==> src/rtl/bru_pkg.sv <==
// Shared types for the branch resolve unit: the prediction record held between fetch and EX.
package bru_pkg;
  localparam int BRU_DATA_WIDTH = 32;
  localparam int BRU_PC_STEP    = 4;

  typedef struct packed {
    logic [BRU_DATA_WIDTH-1:0] pc;
    logic                      taken;
    logic [BRU_DATA_WIDTH-1:0] target;
  } bru_pred_t;
endpackage

==> src/rtl/bru_pred_fifo.sv <==
// In-order prediction queue with wrap-bit pointers. Clear retires the head and drops every younger entry.
module bru_pred_fifo #(
  parameter int  DEPTH = 4,
  parameter type T     = logic
) (
  input  logic clk,
  input  logic rst_n,
  input  logic i_push,
  input  T     i_data,
  input  logic i_pop,
  input  logic i_clear,
  output T     o_head,
  output logic o_full,
  output logic o_empty
);
  localparam int AW = $clog2(DEPTH);

  logic [AW:0] r_wr_ptr;
  logic [AW:0] r_rd_ptr;
  T            r_mem [DEPTH];
  logic        w_do_push;
  logic        w_do_pop;
  logic [AW:0] w_rd_inc;

  assign o_empty   = (r_wr_ptr == r_rd_ptr);
  assign o_full    = (r_wr_ptr == {~r_rd_ptr[AW], r_rd_ptr[AW-1:0]});
  assign o_head    = r_mem[r_rd_ptr[AW-1:0]];
  assign w_do_push = i_push && !o_full && !i_clear;
  assign w_do_pop  = (i_pop || i_clear) && !o_empty;
  assign w_rd_inc  = r_rd_ptr + (AW+1)'(1);

  always_ff @(posedge clk or negedge rst_n) begin
    if (!rst_n) begin
      r_wr_ptr <= '0;
      r_rd_ptr <= '0;
    end else if (i_clear && !o_empty) begin
      // Head is consumed and everything behind it is wrong-path.
      r_rd_ptr <= w_rd_inc;
      r_wr_ptr <= w_rd_inc;
    end else begin
      if (w_do_push) r_wr_ptr <= r_wr_ptr + (AW+1)'(1);
      if (w_do_pop)  r_rd_ptr <= w_rd_inc;
    end
  end

  always_ff @(posedge clk) begin
    if (w_do_push) r_mem[r_wr_ptr[AW-1:0]] <= i_data;
  end
endmodule

==> src/rtl/branch_resolve_unit.sv <==
// Compares each resolved branch with its queued fetch-time prediction and issues redirect/flush.
// Optional BRU_STATS_EN adds saturating branch and mispredict counters.
module branch_resolve_unit
  import bru_pkg::*;
#(
  parameter int DATA_WIDTH = BRU_DATA_WIDTH,
  parameter int DEPTH      = 4
) (
  input  logic                  clk,
  input  logic                  rst_n,
  input  logic                  pred_valid,
  output logic                  pred_ready,
  input  logic [DATA_WIDTH-1:0] pred_pc,
  input  logic                  pred_taken,
  input  logic [DATA_WIDTH-1:0] pred_target,
  input  logic                  res_valid,
  input  logic                  res_taken,
  input  logic [DATA_WIDTH-1:0] res_target,
  output logic                  redirect_valid,
  output logic [DATA_WIDTH-1:0] redirect_pc,
  output logic                  flush,
  output logic                  underflow_err
`ifdef BRU_STATS_EN
  ,
  output logic [31:0]           stat_branches,
  output logic [31:0]           stat_mispredicts
`endif
);
  bru_pred_t             w_push_data;
  bru_pred_t             w_head;
  logic                  w_full;
  logic                  w_empty;
  logic                  w_resolve;
  logic                  w_mispredict;
  logic [DATA_WIDTH-1:0] w_fix_pc;

  logic                  r_redirect_valid;
  logic                  r_flush;
  logic [DATA_WIDTH-1:0] r_redirect_pc;
  logic                  r_underflow;

  assign w_push_data = '{pc: pred_pc, taken: pred_taken, target: pred_target};

  bru_pred_fifo #(.DEPTH(DEPTH), .T(bru_pred_t)) u_fifo (
    .clk     (clk),
    .rst_n   (rst_n),
    .i_push  (pred_valid && pred_ready),
    .i_data  (w_push_data),
    .i_pop   (w_resolve),
    .i_clear (w_mispredict),
    .o_head  (w_head),
    .o_full  (w_full),
    .o_empty (w_empty)
  );

  assign pred_ready   = !w_full;
  assign w_resolve    = res_valid && !w_empty;
  assign w_mispredict = w_resolve &&
                        ((w_head.taken != res_taken) ||
                         (w_head.taken && res_taken && (w_head.target != res_target)));
  assign w_fix_pc     = res_taken ? res_target : (w_head.pc + DATA_WIDTH'(BRU_PC_STEP));

  always_ff @(posedge clk or negedge rst_n) begin
    if (!rst_n) begin
      r_redirect_valid <= 1'b0;
      r_flush          <= 1'b0;
      r_redirect_pc    <= '0;
      r_underflow      <= 1'b0;
    end else begin
      r_redirect_valid <= w_mispredict;
      r_flush          <= w_mispredict;
      if (w_mispredict)          r_redirect_pc <= w_fix_pc;
      if (res_valid && w_empty)  r_underflow   <= 1'b1;
    end
  end

  assign redirect_valid = r_redirect_valid;
  assign flush          = r_flush;
  assign redirect_pc    = r_redirect_pc;
  assign underflow_err  = r_underflow;

`ifdef BRU_STATS_EN
  logic [31:0] r_stat_branches;
  logic [31:0] r_stat_mispredicts;

  always_ff @(posedge clk or negedge rst_n) begin
    if (!rst_n) begin
      r_stat_branches    <= '0;
      r_stat_mispredicts <= '0;
    end else begin
      if (w_resolve && (r_stat_branches != '1))       r_stat_branches    <= r_stat_branches + 32'd1;
      if (w_mispredict && (r_stat_mispredicts != '1)) r_stat_mispredicts <= r_stat_mispredicts + 32'd1;
    end
  end

  assign stat_branches    = r_stat_branches;
  assign stat_mispredicts = r_stat_mispredicts;
`endif
endmodule

==> config.mk <==
export PLATFORM = ihp-sg13g2
export DESIGN_NAME = branch_resolve_unit
export DESIGN_NICKNAME = d
export VERILOG_FILES = /design/src/rtl/bru_pkg.sv /design/src/rtl/bru_pred_fifo.sv /design/src/rtl/branch_resolve_unit.sv
export SDC_FILE = /design/constraint.sdc
export NUM_CORES = 1
export LEC_CHECK = 0
export ABC_AREA = 1
export BUFFER_PORTS_ARGS = -buffer_cell sg13g2_buf_4
export CORE_MARGIN = 35
export CORE_UTILIZATION = 24
export CTS_CLUSTER_DIAMETER = 80
export CTS_CLUSTER_SIZE = 6
export DETAILED_ROUTE_END_ITERATION = 8
export MAX_ROUTING_LAYER = Metal4
export SYNTH_ARGS = -nofsm -noshare
export SYNTH_HDL_FRONTEND = slang
export SYNTH_SLANG_ARGS = --single-unit
==> constraint.sdc <==
create_clock -name clk -period 3 [get_ports clk]
set_input_delay 0.3 -clock clk [delete_from_list [all_inputs] [get_ports clk]]
set_output_delay 0.3 -clock clk [all_outputs]
set_load 0.01 [all_outputs]
# ---- Word-level counts from Yosys, hierarchy flattened
# Memories as Yosys holds them, arrays and structs flattened.
# Index checks and enable logic that the tools add are counted.
dict set report word_totals {
  ff_bits 40
  mem_bits_rw 260
  input_bits 102
  wordCells 38
  n_memories 1
}
# name depth word_bits rd rd_clocked_by_memory_dff write_ports line_no
set mem_list {}
lappend mem_list {u_fifo.r_mem 4 65 1 0 1 bru_pred_fifo.sv:20} ;# T r_mem [DEPTH];
dict set report op_classes {
  addsub 3
  n_eq_ne 4
  n_mux 7
  n_bitwise 1
  n_reduce_logical 17
}
# operator count
set ops {}
lappend ops {{32-bit by 3-bit adder with 32-bit output (second input constant)} 1}
lappend ops {{32-bit two-way mux} 1}
lappend ops {{32-bit != test} 1}
lappend ops {{3-bit two-way mux} 4}
lappend ops {{1-bit logical AND} 10}
lappend ops {{3-bit by 1-bit adder with 3-bit output (second input constant)} 2}
lappend ops {{3-bit == test} 2}
lappend ops {{2-bit nonzero test} 2}
lappend ops {{1-bit logical NOT} 3}
lappend ops {{1-bit logical OR} 2}
lappend ops {{1-bit two-way mux} 2}
lappend ops {{1-bit != test} 1}
lappend ops {{1-bit inverter} 1}

# ---- Longest topological paths before layout
# An unclocked memory read counts as a cell.
dict set report depth {
  ltp_word 9
  depth_mapped 23
  depth_no_buf 18
}

# ---- Cells and area by module
# Synthesis repeated with hierarchy kept, for this count alone.
dict set report unflattened {
  cells_unflattened 1617
  area_unflattened_um2 27073.2
}
# module instances cells_each area_each_um2
set by_module_without_submodules {}
lappend by_module_without_submodules {bru_pred_fifo 1 1265 22644.9}
lappend by_module_without_submodules {branch_resolve_unit 1 352 4428.3}

# ---- Least setup slack after synthesis
# OpenSTA, ideal clock, no wires.
dict set report synth_timing {
  kind {reg2reg}
  start {reg u_fifo.r_rd_ptr[0]}
  end {mem u_fifo.r_mem[1][30] (netlist bit)}
  arrival_ps 2027
  required_ps 2877
  setup_slack_ps 850
  path_stages_with_launch 23
  path_buffers 7
  cell_sequence {dfrbpq_1 -> buf_8 -> inv_8 -> nand2_2 -> buf_4 -> inv_1 -> buf_2 -> buf_2 -> a221oi_1 -> nor2_1 -> nor4_1 -> nand4_1 -> nor4_1 -> nand3_1 -> nand2_1 -> nand2_1 -> inv_1 -> nand3_1 -> buf_1 -> buf_2 -> buf_1 -> nand2_1 -> o21ai_1}
}
dict set report synth_between {
  elab_chain_len 9
}
# element line_no
set synth_rtl {}
lappend synth_rtl {{start: declaration} bru_pred_fifo.sv:19} ;# logic [AW:0] r_rd_ptr;
lappend synth_rtl {{start signal: assignment} bru_pred_fifo.sv:38} ;# r_rd_ptr <= w_rd_inc;
lappend synth_rtl {{start signal: assignment} bru_pred_fifo.sv:42} ;# if (w_do_pop) r_rd_ptr <= w_rd_inc;
lappend synth_rtl {{memory 4 x 65 bit} n/a}
lappend synth_rtl {{32-bit != test or 1-bit logical AND (tied branches)} branch_resolve_unit.sv:60} ;# (w_head.taken && res_taken && (w_head.target != res_target)));
lappend synth_rtl {{1-bit logical AND} branch_resolve_unit.sv:60}
lappend synth_rtl {{1-bit logical OR} branch_resolve_unit.sv:59} ;# ((w_head.taken != res_taken) ||
lappend synth_rtl {{1-bit logical AND} branch_resolve_unit.sv:58} ;# assign w_mispredict = w_resolve &&
lappend synth_rtl {{1-bit logical NOT} bru_pred_fifo.sv:28} ;# assign w_do_push = i_push && !o_full && !i_clear;
lappend synth_rtl {{1-bit logical AND (*)} bru_pred_fifo.sv:28}
lappend synth_rtl {{1-bit two-way mux (*)} bru_pred_fifo.sv:47} ;# if (w_do_push) r_mem[r_wr_ptr[AW-1:0]] <= i_data;
lappend synth_rtl {{1-bit two-way mux (implied by the code) (*)} bru_pred_fifo.sv:47}
lappend synth_rtl {{end: declaration} bru_pred_fifo.sv:20}
# Every way passes the cells marked *; elsewhere a longest branch is shown, timed or not.

# ---- Worst setup path after layout
dict set report layout_timing {
  start {reg u_fifo.r_rd_ptr[0]}
  end {mem u_fifo.r_mem[0][46] (netlist bit)}
}
# The elaborated chain is that of the path after synthesis.

==> flow_summary.json <==
{
  "fin_util": 0.314,
  "io_buffer_count": 137,
  "yosys.area.top_type": "dfrbpq_1",
  "grt_pass1_wl_um": 97700,
  "tightest_slew_ns": 0.376,
  "worstReg2RegStart": "u_fifo.r_rd_ptr[0]$_DFFE_PN0P_",
  "path_clk_slew_ns": 0.02,
  "via_count": 12400,
  "synth_commonest_cells": "nand2_1 (338), o21ai_1 (335), dfrbpq_1 (300)",
  "netSwitchingFraction": 0.280,
  "hold_buffers": 0,
  "synth_area_leaders": "dfrbpq_1 (56%), o21ai_1 (12%), nand2_1 (9.4%)",
  "finalSetupTns_ns": 0,
  "track_usage": 0.0745,
  "ant_nets": 0,
  "antenna_cells": 0,
  "slew_viol_final": 0,
  "drv_fanout": 0,
  "end_kind": "flip-flop",
  "switching_power_w": 0.00505,
  "ys_types": 32,
  "route.metal3.wl_um": 36000,
  "syn_to_final_growth_pct": 28.8,
  "grt_pass1_vias": 12800,
  "fin_crit_sh": 0.922,
  "power_frac_comb": 0.266,
  "rows": 86,
  "viasPerCell": 5.60,
  "vdd_drop_max_uv": 15800,
  "gp_congestion": 0.664,
  "p_per_area_nw_per_um2": 537,
  "cts_max_path_buffers": 3,
  "initialDrtViolationCount": 596,
  "worstSetupPathType": "reg -> reg",
  "clk_latency_ns": 0.28,
  "hold_viol": 0,
  "yosysWarnings": 1,
  "totalWireLength_um": 68000,
  "finalSetupViolations": 0,
  "crit_required_ns": 3.14,
  "cts-root-buf": "buf_16",
  "drc": 0,
  "cp.arrival_ns": 2.91,
  "firstDrtPassIters": 6,
  "dr_wl_metal4_um": 1130,
  "syn_area_um2": 26100,
  "synthFlopType": "dfrbpq_1",
  "slew_headroom": 0.850,
  "yosysMostFrequentCell": "nand2_1",
  "antenna_found_initial": 0,
  "regToRegSetupSlack_ns": 0.23,
  "clock_sinks": 300,
  "h-tree-depth": 3,
  "start_util": 0.244,
  "coreArea_um2": 107000,
  "synth_top_cell_area_share": 0.564,
  "synth-seq-cells": 300,
  "hold_path.class": "in -> async",
  "wl_metal2_um": 30900,
  "run_status": "complete, no violations",
  "maxCapViolCount": 0,
  "drive_above_1_share": 0.121,
  "wl_per_cell_um": 30.8,
  "ff2ff_path_depth": 18,
  "grt_setup_unrepaired": "no",
  "worstPathMaxFanout": 8,
  "crit_start": "u_fifo.r_rd_ptr[0]$_DFFE_PN0P_",
  "synthCells": 1663,
  "die_h_um": 400,
  "grt.overflow.total": 0,
  "dp_hpwl_um": 56000,
  "p_int_w": 0.0130,
  "cts_buffers": 60,
  "pin_count": 138,
  "fp.dieArea_um2": 160000,
  "nets": 2304,
  "fp.dieW_um": 400,
  "fill_cells": 7047,
  "grt_max_degree": 9,
  "pwr-share-seq": 0.480,
  "clock_skew_ns": 0.0107,
  "taps": 0,
  "cts_tree": "done",
  "max_freq_ghz": 0.361,
  "syn_area_per_cell_um2": 15.7,
  "fin_crit_ns": 2.77,
  "power_frac_clock": 0.253,
  "synth-seq-area-share": 0.564,
  "p_leak_nw": 4790,
  "setup.worst_path.start_class": "flip-flop"
}
==> critical path, cell delays in order, from the launching register on <==
cell      delay [ns]
dfrbpq_2        0.25
buf_2           0.18
buf_1           0.22
o21ai_1         0.14
o21ai_1         0.20
nor2_1          0.10
nor4_1          0.20
nand4_1         0.17
nor4_2          0.16
nand3_1         0.11
nand2_1         0.08
nand2_1         0.07
inv_2           0.07
nand3_1         0.11
buf_2           0.11
buf_2           0.10
buf_4           0.10
buf_1           0.15
o21ai_1         0.11
==> registers in the layout (all words and copies together) (netlist names) <==
name / flops
u_fifo.r_mem: 260
redirect_pc: 32
u_fifo.r_rd_ptr: 3
u_fifo.r_wr_ptr: 3
flush: 1
underflow_err: 1
==> stage by stage <==
stage | area, um2 | setup slack, ns | cells | power (W) | hold WS (ns)
2_1_floorplan | 28000 | 0.850 | 1922 | 0.0115 | 0.266
3_3_place_gp | 30500 | 0.136 | 2136 | 0.0134 | 0.275
3_5_place_dp | 30500 | 0.0651 | 2136 | 0.0134 | 0.280
4_1_cts | 33500 | 0.0485 | 2203 | 0.0180 | 0.184
5_1_grt | 33600 | 0.00381 | 2207 | 0.0190 | 0.172
6_report | 33600 | 0.233 | 2207 | 0.0181 | 0.212
==> kinds of logic after synthesis <==
| family | share of synthesized area |
|---|---|
| AND/OR/NAND/NOR | 0.195 |
| AO/OA/AOI/OAI | 0.161 |
| flip-flops | 0.564 |
| buffers and inverters | 0.0654 |
| XOR/XNOR | 0.0128 |
| multiplexers | 0.00139 |
| other | 0.000278 |
==> worst paths after layout <==
path,end
min in group clk,underflow_err$_DFFE_PN0P_
worst min-delay path,redirect_pc[23]$_DFFE_PN0P_
worst min register to register,u_fifo.r_mem[0][63]$_DFFE_PP_
max in group asynchronous,underflow_err$_DFFE_PN0P_
worst max register to register,u_fifo.r_mem[0][46]$_DFFE_PP_
worst max-delay path,u_fifo.r_mem[0][46]$_DFFE_PP_
==> metal layers <==
| layer | track usage | share of wire |
|---|---|---|
| Metal2 | 0.109 | 0.45 |
| Metal3 | 0.106 | 0.53 |
| Metal4 | 0.000234 | 0.017 |
| Metal5 | - | 0 |
==> placed cells by master, fill, tap and decap left out, drive strengths merged <==
cell type / Yosys / final
a21o: 8 / 8
nand4: 9 / 9
xnor2: 16 / 16
nor3: 57 / 57
nand3b: 4 / 4
nand2: 345 / 345
nand3: 30 / 30
o21ai: 335 / 335
and2: 4 / 4
nand2b: 34 / 34
buf: 111 / 396
a221oi: 27 / 27
nor2b: 9 / 9
mux2: 2 / 2
a22oi: 36 / 36
nor4: 7 / 7
dfrbpq: 300 / 300
a21oi: 31 / 31
inv: 141 / 141
nor2: 149 / 149
tiehi: 1 / 260
xor2: 7 / 7
==> repair_timing <==
action                                  in CTS  in global routing
setup buffers                                0                  4
endpoints found under the setup margin       0                272
endpoints found under the hold margin        0                  0
resized for setup                            0                 11
==> power by group through the flow <==
stage	registers (W)	logic [W]	clock network [W]
floorplan	0.00842	0.00307	0
global placement	0.00869	0.00466	0
detailed placement	0.00870	0.00475	0
CTS	0.00867	0.00477	0.00459
global route	0.00880	0.00540	0.00476
finish	0.00867	0.00481	0.00457
==> area by class of cell <==
| class | count | area (um2) | area share |
|---|---|---|---|
| clock buffer | 67 | 3000 | 0.0892 |
| inverter | 141 | 789 | 0.0235 |
| multi-input combinational | 1110 | 9680 | 0.288 |
| sequential | 300 | 14700 | 0.437 |
| tie | 260 | 1890 | 0.0562 |
| timing repair buffer | 329 | 3550 | 0.106 |
(Power assumes the default switching activity.)
